## src/rtl/phase_pulse_seq_pkg.sv

```systemverilog
// phase_pulse_pkg: shared FSM state encoding and default sizing constants
// for the phase_pulse_seq multi-phase pulse sequencer.
package phase_pulse_pkg;

    typedef enum logic [1:0] {
        IDLE  = 2'd0,
        PULSE = 2'd1,
        GAP   = 2'd2
    } state_t;

    localparam int NUM_PH_DEF = 5;
    localparam int CNT_W_DEF  = 8;
    localparam int RND_W_DEF  = 16;

endpackage

```

## src/rtl/phase_pulse_seq_timer.sv

```systemverilog
// phase_timer: loadable down-counter used to time both the pulse and the gap
// intervals. Loading value N makes 'last' assert in the N-th cycle after the
// load edge, so the owner reloads on 'last' to chain intervals seamlessly.
module phase_timer #(
    parameter int CNT_W = 8
) (
    input  logic             clk,
    input  logic             load,
    input  logic [CNT_W-1:0] load_val,
    output logic             last
);

    logic [CNT_W-1:0] cnt;

    // Count remaining cycles of the current interval, holding at zero.
    always_ff @(posedge clk) begin
        if (load) begin
            cnt <= load_val - CNT_W'(1);
        end else if (cnt != '0) begin
            cnt <= cnt - CNT_W'(1);
        end
    end

    assign last = (cnt == '0);

endmodule

```

## src/rtl/phase_pulse_seq.sv

```systemverilog
// phase_pulse_seq: programmable multi-phase, non-overlapping pulse sequencer
// with round tick, start/busy/done handshake and a completed-round counter.
// Optional feature macro: PHASE_SEQ_MASK_EN adds a ph_mask input, latched at
// start, that silences selected phases while keeping their time slots.
module phase_pulse_seq
    import phase_pulse_pkg::*;
#(
    parameter int NUM_PH = NUM_PH_DEF,
    parameter int CNT_W  = CNT_W_DEF,
    parameter int RND_W  = RND_W_DEF
) (
    input  logic              main_clk,
    input  logic              rst,
    input  logic              start,
    input  logic              mode,
    input  logic              stop,
    input  logic [CNT_W-1:0]  pulse_len,
    input  logic [CNT_W-1:0]  gap_len,
`ifdef PHASE_SEQ_MASK_EN
    input  logic [NUM_PH-1:0] ph_mask,
`endif
    output logic [NUM_PH-1:0] ph,
    output logic              ct,
    output logic              busy,
    output logic              done,
    output logic [RND_W-1:0]  round_cnt
);

    localparam int IDX_W = (NUM_PH > 1) ? $clog2(NUM_PH) : 1;
    localparam logic [IDX_W-1:0] TOP_IDX = IDX_W'(NUM_PH - 1);

    state_t            state;
    logic [IDX_W-1:0]  idx;
    logic [CNT_W-1:0]  len_q;
    logic [CNT_W-1:0]  gap_q;
    logic              mode_q;
    logic              stop_pend;
    logic [NUM_PH-1:0] mask_q;
    logic [NUM_PH-1:0] mask_in;

    logic              timer_load;
    logic [CNT_W-1:0]  timer_val;
    logic              timer_last;

    logic [CNT_W-1:0]  eff_len;
    logic              slot_end;
    logic              stop_now;

`ifdef PHASE_SEQ_MASK_EN
    assign mask_in = ph_mask;
`else
    assign mask_in = '1;
    assign mask_q  = '1;
`endif

    // A zero pulse length still gives a one-cycle pulse.
    assign eff_len = (pulse_len == '0) ? CNT_W'(1) : pulse_len;

    // A phase slot ends on the last pulse cycle when there is no gap,
    // otherwise on the last gap cycle.
    assign slot_end = timer_last &&
                      ((state == GAP) || ((state == PULSE) && (gap_q == '0)));

    // A stop arriving in the final cycle of a round still ends the run.
    assign stop_now = stop_pend || (stop && mode_q);

    function automatic logic [NUM_PH-1:0] strobe(input logic [IDX_W-1:0] i,
                                                 input logic [NUM_PH-1:0] m);
        strobe = (NUM_PH'(1) << i) & m;
    endfunction

    // Select what the interval timer is (re)loaded with at each interval end.
    always_comb begin
        timer_load = 1'b0;
        timer_val  = len_q;
        case (state)
            IDLE: begin
                timer_load = start;
                timer_val  = eff_len;
            end
            PULSE: begin
                timer_load = timer_last;
                timer_val  = (gap_q != '0) ? gap_q : len_q;
            end
            GAP: begin
                timer_load = timer_last;
                timer_val  = len_q;
            end
            default: begin
                timer_load = 1'b0;
            end
        endcase
    end

    phase_timer #(
        .CNT_W (CNT_W)
    ) u_timer (
        .clk      (main_clk),
        .load     (timer_load),
        .load_val (timer_val),
        .last     (timer_last)
    );

    // Sequencer FSM with registered strobes, handshake and round counter.
    always_ff @(posedge main_clk) begin
        if (rst) begin
            state     <= IDLE;
            idx       <= '0;
            ph        <= '0;
            ct        <= 1'b0;
            busy      <= 1'b0;
            done      <= 1'b0;
            round_cnt <= '0;
            stop_pend <= 1'b0;
        end else begin
            ct   <= 1'b0;
            done <= 1'b0;
            case (state)
                IDLE: begin
                    if (start) begin
                        len_q     <= eff_len;
                        gap_q     <= gap_len;
                        mode_q    <= mode;
`ifdef PHASE_SEQ_MASK_EN
                        mask_q    <= ph_mask;
`endif
                        idx       <= TOP_IDX;
                        ph        <= strobe(TOP_IDX, mask_in);
                        ct        <= 1'b1;
                        busy      <= 1'b1;
                        round_cnt <= '0;
                        state     <= PULSE;
                    end
                end
                PULSE: begin
                    if (stop && mode_q) stop_pend <= 1'b1;
                    if (timer_last && (gap_q != '0)) begin
                        ph    <= '0;
                        state <= GAP;
                    end
                end
                GAP: begin
                    if (stop && mode_q) stop_pend <= 1'b1;
                end
                default: begin
                    state <= IDLE;
                end
            endcase

            if (slot_end) begin
                if (idx != '0) begin
                    idx   <= idx - IDX_W'(1);
                    ph    <= strobe(idx - IDX_W'(1), mask_q);
                    state <= PULSE;
                end else begin
                    round_cnt <= round_cnt + RND_W'(1);
                    if (mode_q && !stop_now) begin
                        idx   <= TOP_IDX;
                        ph    <= strobe(TOP_IDX, mask_q);
                        ct    <= 1'b1;
                        state <= PULSE;
                    end else begin
                        ph        <= '0;
                        busy      <= 1'b0;
                        done      <= 1'b1;
                        stop_pend <= 1'b0;
                        state     <= IDLE;
                    end
                end
            end
        end
    end

endmodule

```

## config.mk

```make
export PLATFORM = asap7
export DESIGN_NAME = phase_pulse_seq
export DESIGN_NICKNAME = d
export VERILOG_FILES = /design/src/rtl/phase_pulse_seq_pkg.sv /design/src/rtl/phase_pulse_seq_timer.sv /design/src/rtl/phase_pulse_seq.sv
export SDC_FILE = /design/constraint.sdc
export NUM_CORES = 1
export LEC_CHECK = 0
export BUFFER_PORTS_ARGS = -buffer_cell BUFx3_ASAP7_75t_R
export CORE_MARGIN = 1
export CORE_UTILIZATION = 45
export CORNER = WC
export DETAILED_ROUTE_END_ITERATION = 16
export PLACE_DENSITY = 0.65
export SETUP_SLACK_MARGIN = 15.0
export SLEW_MARGIN = 40
export SYNTH_ARGS = -nofsm -noshare
export SYNTH_HDL_FRONTEND = slang
export SYNTH_HIERARCHICAL = 1
export SYNTH_MINIMUM_KEEP_SIZE = 0
export SYNTH_SLANG_ARGS = --single-unit
```

## constraint.sdc

```tcl
# times in ps, capacitances in fF
create_clock -name main_clk -period 610 [get_ports main_clk]
set_input_delay 30.5 -clock main_clk [delete_from_list [all_inputs] [get_ports main_clk]]
set_output_delay 30.5 -clock main_clk [all_outputs]
set_load 0.5 [all_outputs]
```

# Word level (Yosys, flattened, before mapping)
# Cells that the tools add are included.
# Widths: inputs -> output; s select.
dict set report classes {
  add_sub_neg 4
  n_eq_ne 5
  shift 1
  muxes 43
  bitwise 2
  reduce_logical 22
}
# op n
set op_table {}
lappend op_table {{$mux 16} 4}
lappend op_table {{$mux 8} 4}
lappend op_table {{$mux 5} 5}
lappend op_table {{$logic_not 8->1} 3}
lappend op_table {{$mux 1} 18}
lappend op_table {{$add 16x1->16 const B} 1}
lappend op_table {{$pmux 8 s2} 1}
lappend op_table {{$reduce_bool 8->1} 2}
lappend op_table {{$sub 8x1->8 const B} 2}
lappend op_table {{$mux 3} 5}
lappend op_table {{$pmux 5 s2} 1}
lappend op_table {{$reduce_and 3->1} 3}
lappend op_table {{$mux 2} 3}
lappend op_table {{$pmux 2 s3} 1}
lappend op_table {{$reduce_bool 3->1} 2}
lappend op_table {{$logic_and 1x1->1} 5}
lappend op_table {{$shl 1x3->5 const A} 1}
lappend op_table {{$ne 3x2->1 const B} 1}
lappend op_table {{$ne 3x3->1 const B} 1}
lappend op_table {{$reduce_or 3->1} 1}
lappend op_table {{$sub 3x1->3 const B} 1}
lappend op_table {{$eq 2x1->1 const B} 1}
lappend op_table {{$eq 2x2->1 const B} 1}
lappend op_table {{$logic_not 2->1} 1}
lappend op_table {{other kinds (7)} 9}
dict set report totals {
  regBits 55
  inputBits 21
  output_inout_bits 24
  elab_cells 89
}

# Logic depth before layout (Yosys ltp)
# Gate-level depths: netlist of run 1.
dict set report logic_depth {
  depth_word 7
  ltp_mapped 12
  mapped_depth_nobuf 9
}

# By module
# Netlist of run 1, hierarchy kept.
# mod instances cells_each area_per_inst_um2
set by_module_without_submodules {}
lappend by_module_without_submodules {phase_pulse_seq 1 304 36.129}
lappend by_module_without_submodules {phase_timer 1 55 7.465}

# Worst setup path before layout of run 1
# No wires, ideal clock.
dict set report synth_timing {
  path_kind {reg2reg}
  from {reg u_timer.cnt[0]}
  to {reg u_timer.cnt[7]}
  t_arrival_ps 546.2
  required_time_ps 580.1
  setup_slack_ps 33.9
  path_stages_with_launch 13
  path_cell_list {DFFHQNx1 > AND3x1 > NAND2x1 > INVx1 > BUFx6f > AO21x1 > BUFx2 > BUFx12f > INVx5 > OR4x1 > AO21x2 > OR4x1 > OAI21x1}
}
dict set report synth_via {
  elab_chain_cells 3
  elab_cells_between_ends 7
  cone_classes {add/sub: 1; mux: 3; reduce/logical: 3}
}
# item line
set synth_rtl {}
lappend synth_rtl {{start, declared} phase_pulse_seq_timer.sv:13} ;# logic [CNT_W-1:0] cnt;
lappend synth_rtl {{start signal, assigned} phase_pulse_seq_timer.sv:18} ;# cnt <= load_val - CNT_W'(1);
lappend synth_rtl {{start signal, assigned} phase_pulse_seq_timer.sv:20} ;# cnt <= cnt - CNT_W'(1);
lappend synth_rtl {{$logic_not 8->1 *} phase_pulse_seq_timer.sv:24} ;# assign last = (cnt == '0);
lappend synth_rtl {{via timer_last} phase_pulse_seq.sv:43} ;# logic timer_last;
lappend synth_rtl {{$pmux 1 s2 *} phase_pulse_seq.sv:76} ;# case (state)
lappend synth_rtl {{via timer_load} phase_pulse_seq.sv:41} ;# logic timer_load;
lappend synth_rtl {{$mux 8 or $reduce_bool 2->1 (tied branches)} -}
# The timed path passes the listed nets; every way through them passes the cells marked *. The select of a mux whose other input is x is not followed.
# A chain may end at the register's enable or synchronous reset.

# Final worst setup path of run 1
dict set report layout_timing {
  from {reg u_timer.cnt[0]}
  to {reg round_cnt[15]}
}
dict set report layout_via {
  elab_chain_cells 3
}
# item line
set layout_rtl {}
lappend layout_rtl {{$logic_not 8->1} phase_pulse_seq_timer.sv:24}
lappend layout_rtl {{via timer_last} phase_pulse_seq.sv:43}
lappend layout_rtl {{$logic_and 1x1->1} phase_pulse_seq.sv:61} ;# assign slot_end = timer_last &&
lappend layout_rtl {{$mux 16} phase_pulse_seq.sv:150} ;# if (slot_end) begin
lappend layout_rtl {{end signal, assigned} phase_pulse_seq.sv:156} ;# round_cnt <= round_cnt + RND_W'(1);
lappend layout_rtl {{end, declared} phase_pulse_seq.sv:26} ;# output logic [RND_W-1:0] round_cnt
# The timed path passes the listed nets, and every way through them passes these cells.

==> summary.txt, run 1 <==
Drt
  – First-pass DRT Iterations: 2
  – Routed via count: 3,179
  – Detailed-route DRC error count: 0
  – Antenna viol nets, final: 0
  – Final wirelength: 780 microns
  – Iteration-0 DRC Markers: 70
  – Vias/cell: 6.283
  – Routed len/inst: 1.542 microns

Timing
  – Final worst-path cycle share: 0.8824
  – Final setup fails: 0
  – Normalized max-slew margin: 0.4454
  – Setup TNS Final: 0 ps
  – FMAX: 1858 MHz
  – RSZ-0062 raised after global routing: no
  – Setup WS post-layout: 71.76 ps
  – Slew Limit Fails: 0
  – Skew final: 11.19 ps
  – Worst-Margin Slew: 177.5 ps
  – Hold_ws: 8.590 ps
  – Hold Vio Cnt, Final: 0
  – Minimum clock period: 538.2 ps

Worst setup path
  – Crit path max fanout: 15
  – Crit. End Element: flop
  – CP max stage cell: DFFHQNx1
  – Critical path, cell by cell: AND3x1 > NAND2x1 > INVx1 > BUFx2 > AND2x2 > OAI21x1 > OR5x1 > XNOR2x1 > AND2x4
  – CP peak stage delay: 113 ps
  – Reg2Reg Depth: 9
  – Crit start category: flop
  – Reg2reg start: u_timer/cnt[0]$_DFFE_PP_
  – Arrival time worst endpoint: 612 ps
  – FF-to-FF setup slack: 72 ps
  – Top delay family on crit path: simple AND/OR/NAND/NOR gates
  – WS Path Type: flop to flop
  – R2R Path End: round_cnt[15]$_SDFF_PP0_
  – Buffers & Inverters on Critical Path: 2
  – Req. time, crit path: 684 ps

Clock network
  – Hold_buf cts: 38
  – Clock net sink count: 55
  – Root Buffer: BUFx2
  – Clock Latency Late Sink: 90 ps
  – Setup bufs post-CTS: 0
  – H-tree levels: 2
  – Clock-pin slew on the worst setup and hold paths: 74 ps
  – CTS tree: done
  – Post-CTS resize count: 0
  – CTS max path bufs: 2
  – CTS Buf Count: 5

Global route
  – Global-route wire length before repair: 1.329 mm
  – Largest net degree at the start of global routing: 19
  – GRT Total Usage: 0.07242
  – Grt ovf: 0
  – Vias in the first global route: 3,106

Outcome
  – Status: complete, no violations

Yosys
  – Synth Cell Area: 43.59 sq um
  – Syn Area/Cell: 0.1214 sq um
  – Cell count after synthesis: 359
  – Synth warn: 33
  – Seq/Total Area, Yosys: 0.3679
  – Most used DFF post-synth: DFFHQNx1
  – Net Count, Synth: 380
  – Async SR Flop Fraction: 0
  – Synth Register Bits: 55
  – Post-synth cell types: 37

Floorplanning
  – Num ports: 45
  – Initial Util: 0.4589
  – DIE HEIGHT: 11.84 microns
  – Die W: 11.84 microns
  – Rows: 36
  – Core ar.: 95.00 sq um
  – Die area: 140.2 sq um

Min path
  – Hold Path Stages: 4
  – Hold Startpoint: mode
  – Hold EP: mode_q$_DFFE_PP_
  – Min-Delay Path Class: primary input to flop

Final layout
  – Fillers: 513
  – Final std cells w/o fill: 506
  – Layout area overhead: 18.93%
  – Storage cell area: 16.04 sq um
  – Share of cells above drive strength 1: 0.3641
  – Final core occ: 0.5457
  – Final Net Count: 454
  – Antenna cells: 0
  – Footprint of the multi-input gates: 23.55 sq um

Run
  – Max-cap violations: 0

Power and ir drop
  – Pwr Density: 4271 nW/um^2
  – Leakage: 0.6620 uW
  – Maximum VDD drop: 1.411 mV

Placed design
  – Placed wire-length estimate: 559.5 microns
  – Cells after DPL: 460
  – Final GP Congestion: 0.5221
  – Pre-CTS WS: 79.84 ps
  – PortBufs: 44
cell families after synthesis:
family                 count (synthesis)  synth area share
AO/OA/AOI/OAI                        107            0.2565
AND/OR/NAND/NOR                      123            0.2612
flip-flops                            55            0.3679
XOR/XNOR                               6           0.02241
buffers and inverters                 68           0.09197
flip-flops by register name, summed over array words and instances, names as in the netlist:
| name | count |
|---|---|
| mode_q | 1 |
| ct | 1 |
| busy | 1 |
| stop_pend | 1 |
| idx | 3 |
| gap_q | 8 |
| round_cnt | 16 |
| state | 2 |
| u_timer/cnt | 8 |
| ph | 5 |
| len_q | 8 |
| done | 1 |
placed cells by master (no fill, tap or decap), types with 3 or more instances in the layout:
cell type	synthesis	routed
INVx1	43	43
OR3x1	12	12
AO22x1	7	7
AOI21x1	10	10
BUFx2	21	49
XNOR2x2	3	3
NOR2x1	33	33
AND4x1	3	3
BUFx3	1	45
AND2x2	10	10
AND5x1	3	3
BUFx6f	1	3
NAND2x1	25	25
OAI21x1	13	13
OR2x2	9	9
OA21x2	19	19
AO21x1	44	44
OR2x4	3	3
OR4x1	8	8
OA211x2	7	7
DFFHQNx1	55	55
AND3x1	10	10
area by class of cell:
type / instances / area share
Multi-Input combinational cell: 236 / 0.4542
Sequential cell: 55 / 0.3093
Timing Repair Buffer: 91 / 0.1448
Tap cell: 72 / 0.04049
Inverter: 44 / 0.03825
Clock buffer: 8 / 0.01294
where the power goes:
group	internal (uW)	switching, uW	total [uW]
combinational	38.3	28.9	67.7
sequential	105	10.4	115
clock	12.5	26.0	38.5
worst min-delay path: cells and delay by family:
kind / cells / cell delay (ps)
buffers and inverters: 3 / 73
AO/OA/AOI/OAI: 1 / 30
layer usage:
metal	global-route usage	up-vias	part of all wire	routed length, microns
M7	0	-	0	0
M3	0.1403	119	0.46	356
M4	0.02384	34	0.068	53
M6	0	0	0	0
M2	0.1637	1679	0.42	329
M1	-	1347	-	-
M5	0.02711	0	0.051	40
cell usage after synthesis, types with 2 or more instances:
master    count  area share
AND2x2       10       0.020
AND3x1       10       0.020
OR4x1         8       0.019
AND4x1        3      0.0070
BUFx2        21       0.035
OA211x2       7       0.019
OA21x2       19       0.044
AOI21x1      10       0.027
OR2x2         9       0.018
AO21x1       44       0.088
AO32x1        2      0.0054
NOR2x1       33       0.066
OR2x4         3      0.0080
AOI211x1      2      0.0080
XOR2x2        2      0.0074
INVx1        43       0.043
OAI21x1      13       0.035
XNOR2x2       3       0.011
DFFHQNx1     55        0.37
AND5x1        3      0.0080
OR3x1        12       0.024
AO22x1        7       0.021
OR5x1         2      0.0054
NAND2x1      25       0.050
worst max-delay path by stage:
stage,from,endpoint,slack (ps),depth (start not counted)
4_1_cts,u_timer/cnt[0]$_DFFE_PP_,round_cnt[15]$_SDFF_PP0_,69,9
3_3_place_gp,u_timer/cnt[0]$_DFFE_PP_,u_timer/cnt[7]$_DFFE_PP_,87,9
3_5_place_dp,u_timer/cnt[0]$_DFFE_PP_,u_timer/cnt[7]$_DFFE_PP_,80,9
6_report,u_timer/cnt[0]$_DFFE_PP_,round_cnt[15]$_SDFF_PP0_,72,9
2_1_floorplan,u_timer/cnt[0]$_DFFE_PP_,u_timer/cnt[7]$_DFFE_PP_,34,12
5_1_grt,u_timer/cnt[0]$_DFFE_PP_,round_cnt[15]$_SDFF_PP0_,40,9
per-stage QoR:
| stage | power, uW | area [sq um] |
|---|---|---|
| 2_1_floorplan | 175.2 | 43.59 |
| 6_report | 221.4 | 51.85 |
| 4_1_cts | 222.3 | 51.85 |
| 3_5_place_dp | 183.2 | 48.41 |
| 3_3_place_gp | 182.0 | 47.97 |
| 5_1_grt | 229.3 | 51.85 |
Power figures use the tool's default switching activity.
==> run 2: changes to the inputs <==
- CELL_PAD_IN_SITES_DETAIL_PLACEMENT: default -> 1
- CELL_PAD_IN_SITES_GLOBAL_PLACEMENT: default -> 1
- PLACE_DENSITY: 0.65 -> 0.8
==> summary.txt, run 2 (synthesis gave the netlist of run 1 again) <==
Clock network
  – Clock net sink count: 55 (unchanged)
  – Root Buffer: BUFx2 (unchanged)
  – CTS max path bufs: 2 (unchanged)
  – H-tree levels: 2 (unchanged)
  – Clock Latency Late Sink: 90 ps (about the same)
  – CTS Buf Count: 5 (unchanged)
  – Clock-pin slew on the worst setup and hold paths: 76 ps (was 74 ps)
  – CTS tree: done (unchanged)

Worst setup path
  – Worst setup startpoint: u_timer/cnt[4]$_DFFE_PP_ (was u_timer/cnt[0]$_DFFE_PP_)
  – R2R Path End: u_timer/cnt[7]$_DFFE_PP_ (was round_cnt[15]$_SDFF_PP0_)
  – Arrival time worst endpoint: 640 ps (was 612 ps)
  – Crit. End Element: flop (unchanged)
  – FF-to-FF setup slack: 46 ps (was 72 ps)
  – CP most frequent cell: NAND2x1
  – Crit path max fanout: 17 (was 15)
  – WS Path Type: flop to flop (unchanged)
  – Reg2reg start: u_timer/cnt[4]$_DFFE_PP_ (was u_timer/cnt[0]$_DFFE_PP_)
  – Req. time, crit path: 686 ps (was 684 ps)
  – Critical path, cell by cell: AND5x1 > NAND2x1 > INVx1 > AO21x1 > BUFx5 > NAND2x1 > OA21x2 > NAND2x1 > OR4x1 > OAI21x1 (was AND3x1 > NAND2x1 > INVx1 > BUFx2 > AND2x2 > OAI21x1 > OR5x1 > XNOR2x1 > AND2x4)
  – Crit start category: flop (unchanged)
  – Setup crit end: u_timer/cnt[7]$_DFFE_PP_ (was round_cnt[15]$_SDFF_PP0_)
  – Reg2Reg Depth: 10 (was 9)
  – CP peak stage delay: 108 ps (was 113 ps)
  – CP max stage cell: DFFHQNx1 (unchanged)

Placed design
  – Placed wire-length estimate: 610.4 microns (was 559.5 microns)
  – DP Area: 48.43 sq um (was 48.41 sq um)
  – PortBufs: 44 (unchanged)
  – Final GP Congestion: 0.5339 (was 0.5221)

Power and ir drop
  – Maximum VDD drop: 1.481 mV (was 1.411 mV)
  – Pwr Density: 4332 nW/um^2 (was 4271 nW/um^2)
  – Leakage: 0.6638 uW (was 0.6620 uW)

Final layout
  – Final Cell Area: 51.85 sq um (unchanged)
  – Max reg flops: 16 (unchanged)
  – Layout area overhead: 18.93% (unchanged)
  – Antenna cells: 0 (unchanged)
  – Most frequent cells in the layout: DFFHQNx1, BUFx2, AO21x1, BUFx3, INVx1 (was DFFHQNx1, BUFx2, BUFx3)
  – Final Net Count: 453 (was 454)
  – Reg with most FFs: round_cnt (unchanged)
  – Share of cells above drive strength 1: 0.3626 (was 0.3641)
  – Commonest non-fill, non-tap cell in the layout: DFFHQNx1 (unchanged)

Drt
  – Antenna viol nets, final: 0 (unchanged)
  – M3 Routed Length: 436 microns (was 356 microns)
  – WL M2: 357 microns (was 329 microns)
  – Routed len/inst: 1.754 microns (was 1.542 microns)
  – First-pass DRT Iterations: 2 (unchanged)
  – Iteration-0 DRC Markers: 57 (was 70)
  – M4 wire len: 55 microns (was 53 microns)
  – Final wirelength: 886 microns (was 780 microns)
  – Routed via count: 3,246 (was 3,179)
  – Vias/cell: 6.428 (was 6.283)
  – Detailed-route DRC error count: 0 (unchanged)

Floorplanning
  – Initial Util: 0.4589 (unchanged)
  – DIE HEIGHT: 11.84 microns (unchanged)
  – Die area: 140.2 sq um (unchanged)
  – Rows: 36 (unchanged)
  – Core ar.: 95.00 sq um (unchanged)
  – Num ports: 45 (unchanged)
  – Die W: 11.84 microns (unchanged)

Timing
  – FMAX: 1774 MHz (was 1858 MHz)
  – Normalized max-slew margin: 0.4569 (was 0.4454)
  – Worst-Margin Slew: 173.8 ps (was 177.5 ps)
  – Hold Vio Cnt, Final: 0 (unchanged)
  – Final worst-path cycle share: 0.9243 (was 0.8824)
  – Slew Limit Fails: 0 (unchanged)
  – Setup TNS Final: 0 ps (unchanged)
  – RSZ-0062 raised after global routing: no (unchanged)
  – Skew final: 12.78 ps (was 11.19 ps)
  – Final setup fails: 0 (unchanged)
  – Minimum clock period: 563.8 ps (was 538.2 ps)

Global route
  – Vias in the first global route: 3,277 (was 3,106)
  – Global-route wire length before repair: 1.435 mm (was 1.329 mm)
  – Largest net degree at the start of global routing: 18 (was 19)
  – Grt M3 use: 0.1625 (was 0.1403)
  – GR Util M2: 0.1686 (was 0.1637)
  – GRT Total Usage: 0.07811 (was 0.07242)
  – Grt ovf: 0 (unchanged)
  – M4 Usage GRT: 0.02472 (was 0.02384)
  – Gr busiest metal: M2 (unchanged)

Outcome
  – Status: complete, no violations (unchanged)

Min path
  – Min-Delay Path Class: primary input to flop (unchanged)

Run
  – Max-cap violations: 0 (unchanged)
[run 2: changes by cell type in the layout (fill, tap and decap cells not counted), sizes merged]
cell	change
BUF	-1
[run 2: repair_timing]
| action | 4_1_cts | 5_1_grt |
|---|---|---|
| setup buffers | 0 | 0 |
| resized for setup | 0 | 0 |
| hold endpoints to repair | 29 | 1 |
| hold buffers | 36 | 1 |
[run 2: worst min-delay path by stage]
stage	start	to	slack, ps	cells past startpoint
final	rst	ct$_SDFF_PP0_	5	4
after global routing	rst	ct$_SDFF_PP0_	0.3	4
after CTS	pulse_len[0]	len_q[0]$_DFFE_PP_	1	5
after detailed placement	gap_len[2]	gap_q[2]$_DFFE_PP_	67	2
after global placement	gap_len[0]	gap_q[0]$_DFFE_PP_	67	2
after floorplan	pulse_len[1]	len_q[1]$_DFFE_PP_	43	1
[run 2: per-stage QoR]
| step | util | setup slack [ps] | hold slack, ps | total power [uW] | instances |
|---|---|---|---|---|---|
| after floorplan | - | 33.90 | 43.23 | 175.2 | 359 |
| after global placement | 0.5052 | 70.46 | 66.64 | 182.5 | 457 |
| after detailed placement | 0.5098 | 53.22 | 67.11 | 184.1 | 460 |
| after CTS | 0.5450 | 44.51 | 1.346 | 224.9 | 504 |
| after global routing | 0.5457 | 24.21 | 0.2531 | 231.6 | 505 |
| final | 0.5457 | 46.20 | 5.021 | 224.6 | 505 |
[run 2: cell type report]
class                           instances  area, sq um
Tap cell                               72        2.100
Inverter                               44        1.983
Multi-Input combinational cell        236        23.55
Sequential cell                        55        16.04
Timing Repair Buffer                   90        7.465
Fill cell                             715        43.16
Clock buffer                            8       0.7144
[run 2: layer usage]
metal | vias up | share of wire
M4 | 33 | 0.062
M6 | 0 | 0
M1 | 1347 | -
M7 | - | 0
M5 | 0 | 0.041
M3 | 106 | 0.49
M2 | 1760 | 0.40
[run 2: power breakdown]
group / internal (uW) / leakage (uW) / switching, uW / total [uW]
sequential: 105 / 0.153 / 9.97 / 115
clock: 14.5 / 0.0108 / 25.5 / 40.0
combinational: 38.6 / 0.500 / 30.6 / 69.8
[run 2: worst max-delay path: cells and delay by family (launching register included)]
| kind | cells | cell delay [ps] |
|---|---|---|
| buf+inv | 2 | 101 |
| flops | 1 | 108 |
| simple gates | 5 | 208 |
| compound gates | 3 | 130 |
==> run 3: changes to the inputs <==
- GPL_ROUTABILITY_DRIVEN: default -> 0
- PLACE_DENSITY: 0.8 -> 0.79
- SYNTH_HIERARCHICAL: 1 -> default
- SYNTH_MINIMUM_KEEP_SIZE: 0 -> default
==> summary.txt, run 3 <==
Power and ir drop
  – Maximum VDD drop: 1.180 mV (was 1.481 mV)
  – Pwr Density: 3670 nW/um^2 (was 4332 nW/um^2)
  – Comb pwr share: 0.260 (was 0.311)
  – Switching fraction of total power: 0.2861 (was 0.2945)
  – Leakage: 0.6638 uW (about the same)
  – Part of the power in registers: 0.545 (was 0.511)
  – Clock share of power: 0.195 (was 0.178)
  – Internal power: 138.8 uW (was 157.8 uW)
  – Total power: 195.3 uW (was 224.6 uW)
  – Sw Pwr: 55.89 uW (was 66.14 uW)

Floorplanning
  – Die area: 144.0 sq um (was 140.2 sq um)
  – Die W: 12.00 microns (was 11.84 microns)
  – DIE HEIGHT: 12.00 microns (was 11.84 microns)
  – Core ar.: 96.58 sq um (was 95.00 sq um)
  – Num ports: 45 (unchanged)
  – Rows: 36 (unchanged)
  – Initial Util: 0.4659 (was 0.4589)

Timing
  – RSZ-0062 raised after global routing: no (unchanged)
  – Final worst-path cycle share: 0.9317 (was 0.9243)
  – Skew final: 10.27 ps (was 12.78 ps)
  – Hold Vio Cnt, Final: 0 (unchanged)
  – Final setup fails: 0 (unchanged)
  – Minimum clock period: 568.3 ps (was 563.8 ps)
  – Slew Limit Fails: 0 (unchanged)
  – Worst-Margin Slew: 181.7 ps (was 173.8 ps)
  – Setup TNS Final: 0 ps (unchanged)
  – FMAX: 1760 MHz (was 1774 MHz)
  – Normalized max-slew margin: 0.4321 (was 0.4569)

Yosys
  – Area leader, netlist: DFFHQNx1 (unchanged)
  – Synth Cell Area: 44.99 sq um (was 43.59 sq um)
  – Complex-gate fraction of the synthesized area: 0.2949 (was 0.2565)
  – Synth top area share: 0.3564 (was 0.3679)
  – Most used DFF post-synth: DFFHQNx1 (unchanged)
  – Async SR Flop Fraction: 0 (unchanged)
  – XOR/XNOR Fraction of Synth Area: 0.01069 (was 0.02241)
  – Largest family of logic cells by synthesized area: compound AO/OA/AOI/OAI gates (was simple AND/OR/NAND/NOR gates)
  – Seq/Total Area, Yosys: 0.3564 (was 0.3679)
  – Synth warn: 1 (was 33)
  – Syn Area/Cell: 0.1250 sq um (was 0.1214 sq um)
  – Post-synthesis simple-gate area fraction: 0.2476 (was 0.2612)
  – Adder-cell share of the synthesized area: 0 (unchanged)
  – Synth cell count leaders: DFFHQNx1, INVx1, AO21x1, OA21x2, NOR2x1 (was DFFHQNx1, AO21x1, INVx1, NOR2x1, NAND2x1)
  – Cell count after synthesis: 360 (was 359)
  – Net Count, Synth: 381 (was 380)
  – Count leader, synth: DFFHQNx1 (unchanged)
  – Synth Register Bits: 55 (unchanged)
  – Synth top area cells: DFFHQNx1, AO21x1, OA21x2, NOR2x1, INVx1 (was DFFHQNx1, AO21x1, NOR2x1, NAND2x1, OA21x2)
  – Post-synth cell types: 40 (was 37)

Final layout
  – Commonest non-fill, non-tap cell in the layout: DFFHQNx1 (unchanged)
  – Most frequent cells in the layout: DFFHQNx1, BUFx2, INVx1 (was DFFHQNx1, BUFx2, AO21x1, BUFx3, INVx1)
  – Reg with most FFs: round_cnt (unchanged)
  – Layout area overhead: 18.31% (was 18.93%)
  – Final std cells w/o fill: 510 (was 505)
  – Final core occ: 0.5512 (was 0.5457)
  – Fillers: 728 (was 715)
  – Max reg flops: 16 (unchanged)
  – Share of cells above drive strength 1: 0.3973 (was 0.3626)
  – Antenna cells: 0 (unchanged)
  – Final Net Count: 458 (was 453)

Worst setup path
  – Crit start category: flop (unchanged)
  – WS Path Type: flop to flop (unchanged)
  – Crit path max fanout: 6 (was 17)
  – Crit. End Element: flop (unchanged)
  – Req. time, crit path: 676 ps (was 686 ps)
  – Arrival time worst endpoint: 634 ps (was 640 ps)

Drt
  – Antenna viol nets, final: 0 (unchanged)
  – First-pass DRT Iterations: 3 (was 2)
  – Final wirelength: 975 microns (was 886 microns)
  – Routed len/inst: 1.912 microns (was 1.754 microns)
  – M3 Routed Length: 481 microns (was 436 microns)
  – Iteration-0 DRC Markers: 104 (was 57)
  – Vias/cell: 6.616 (was 6.428)
  – M4 wire len: 60 microns (was 55 microns)
  – Detailed-route DRC error count: 0 (unchanged)
  – Routed via count: 3,374 (was 3,246)
  – WL M2: 406 microns (was 357 microns)

Min path
  – Min-Delay Path Class: primary input to flop (unchanged)

Clock network
  – Setup bufs post-CTS: 0 (unchanged)
  – Clock-pin slew on the worst setup and hold paths: 73 ps (was 76 ps)
  – H-tree levels: 2 (unchanged)
  – Clock net sink count: 55 (unchanged)
  – CTS tree: done (unchanged)
  – CTS Buf Count: 5 (unchanged)
  – Root Buffer: BUFx2 (unchanged)
  – Post-CTS resize count: 0 (unchanged)
  – CTS max path bufs: 2 (unchanged)
  – Hold_buf cts: 34 (was 36)
  – Clock Latency Late Sink: 88 ps (was 90 ps)

Placed design
  – PortBufs: 44 (unchanged)
  – Cells after DPL: 468 (was 460)
  – Placed wire-length estimate: 682.8 microns (was 610.4 microns)

Global route
  – GRT Total Usage: 0.08361 (was 0.07811)
  – Vias in the first global route: 3,467 (was 3,277)
  – Global-route wire length before repair: 1.620 mm (was 1.435 mm)
  – Grt ovf: 0 (unchanged)
  – Largest net degree at the start of global routing: 20 (was 18)

Outcome
  – Status: complete, no violations (unchanged)

Run
  – Max-cap violations: 0 (unchanged)
## run 3: changes by cell type after synthesis, moves of 5 or more
| cell | delta |
|---|---|
| AO21x1 | -9 |
| OA21x2 | +8 |
| AOI22x1 | +7 |
| NOR2x1 | -7 |
| OAI21x1 | -7 |
| AND3x1 | -6 |
| AND4x1 | +5 |
| AO22x1 | -5 |
| AOI21x1 | +5 |
| BUFx2 | -5 |
## run 3: stage by stage
stage / instance area (sq um) / hold slack (ps) / setup WS, ps
after floorplan: 44.99 / 43.23 / 53.43
after global placement: 49.79 / 66.61 / 61.68
after detailed placement: 50.08 / 67.21 / 53.79
after CTS: 53.23 / 3.531 / 40.75
after global routing: 53.23 / 1.044 / 23.63
final: 53.23 / 5.903 / 41.68
## run 3: cells by family (layout without fill, tap and decap cells)
kind of cell    count (synthesis)  in the layout
compound gates                118            118
simple gates                  116            116
buf+inv                        68            146
flops                          55             55
xor+xnor                        3              3
## run 3: metal layers
layer	up-vias	track usage	share of wire
M1	1400	-	-
M7	-	0	0
M5	0	0.02273	0.027
M3	128	0.1724	0.49
M6	0	0	0
M2	1818	0.1890	0.42
M4	28	0.02064	0.062
## run 3: critical path, stage by stage (launching register included)
cell      delay (ps)
DFFHQNx1         107
OR2x2             48
OR4x2             85
OR3x2             74
OR4x1             73
OR3x1             59
OR5x1             78
AOI21x1           21
## run 3: final timing paths
path,end,cells past startpoint,from,slack (ps)
worst max-delay path,round_cnt[14]$_SDFF_PP0_,7,round_cnt[0]$_SDFF_PP0_,42
worst min-delay path,round_cnt[4]$_SDFF_PP0_,3,rst,6
worst max register to register,round_cnt[14]$_SDFF_PP0_,7,round_cnt[0]$_SDFF_PP0_,42
worst min register to register,ph[4]$_SDFFE_PP0P_,1,ph[4]$_SDFFE_PP0P_,84
## run 3: area by class of cell
| class | count | area [sq um] | share of cell area |
|---|---|---|---|
| timing repair buffer | 93 | 7.567 | 0.1422 |
| sequential | 55 | 16.04 | 0.3013 |
| inverter | 45 | 1.968 | 0.03698 |
| tap | 72 | 2.100 | 0.03944 |
| clock buffer | 8 | 0.6707 | 0.01260 |
| multi-input combinational | 237 | 24.89 | 0.4675 |
## run 3: power groups by stage
stage,Clock [uW],Sequential [uW],Combinational [uW]
final,38.1,106,50.9
after global routing,41.1,107,53.5
after CTS,39.1,106,50.6
after detailed placement,0,110,47.6
after global placement,0,110,46.6
after floorplan,0,108,41.0
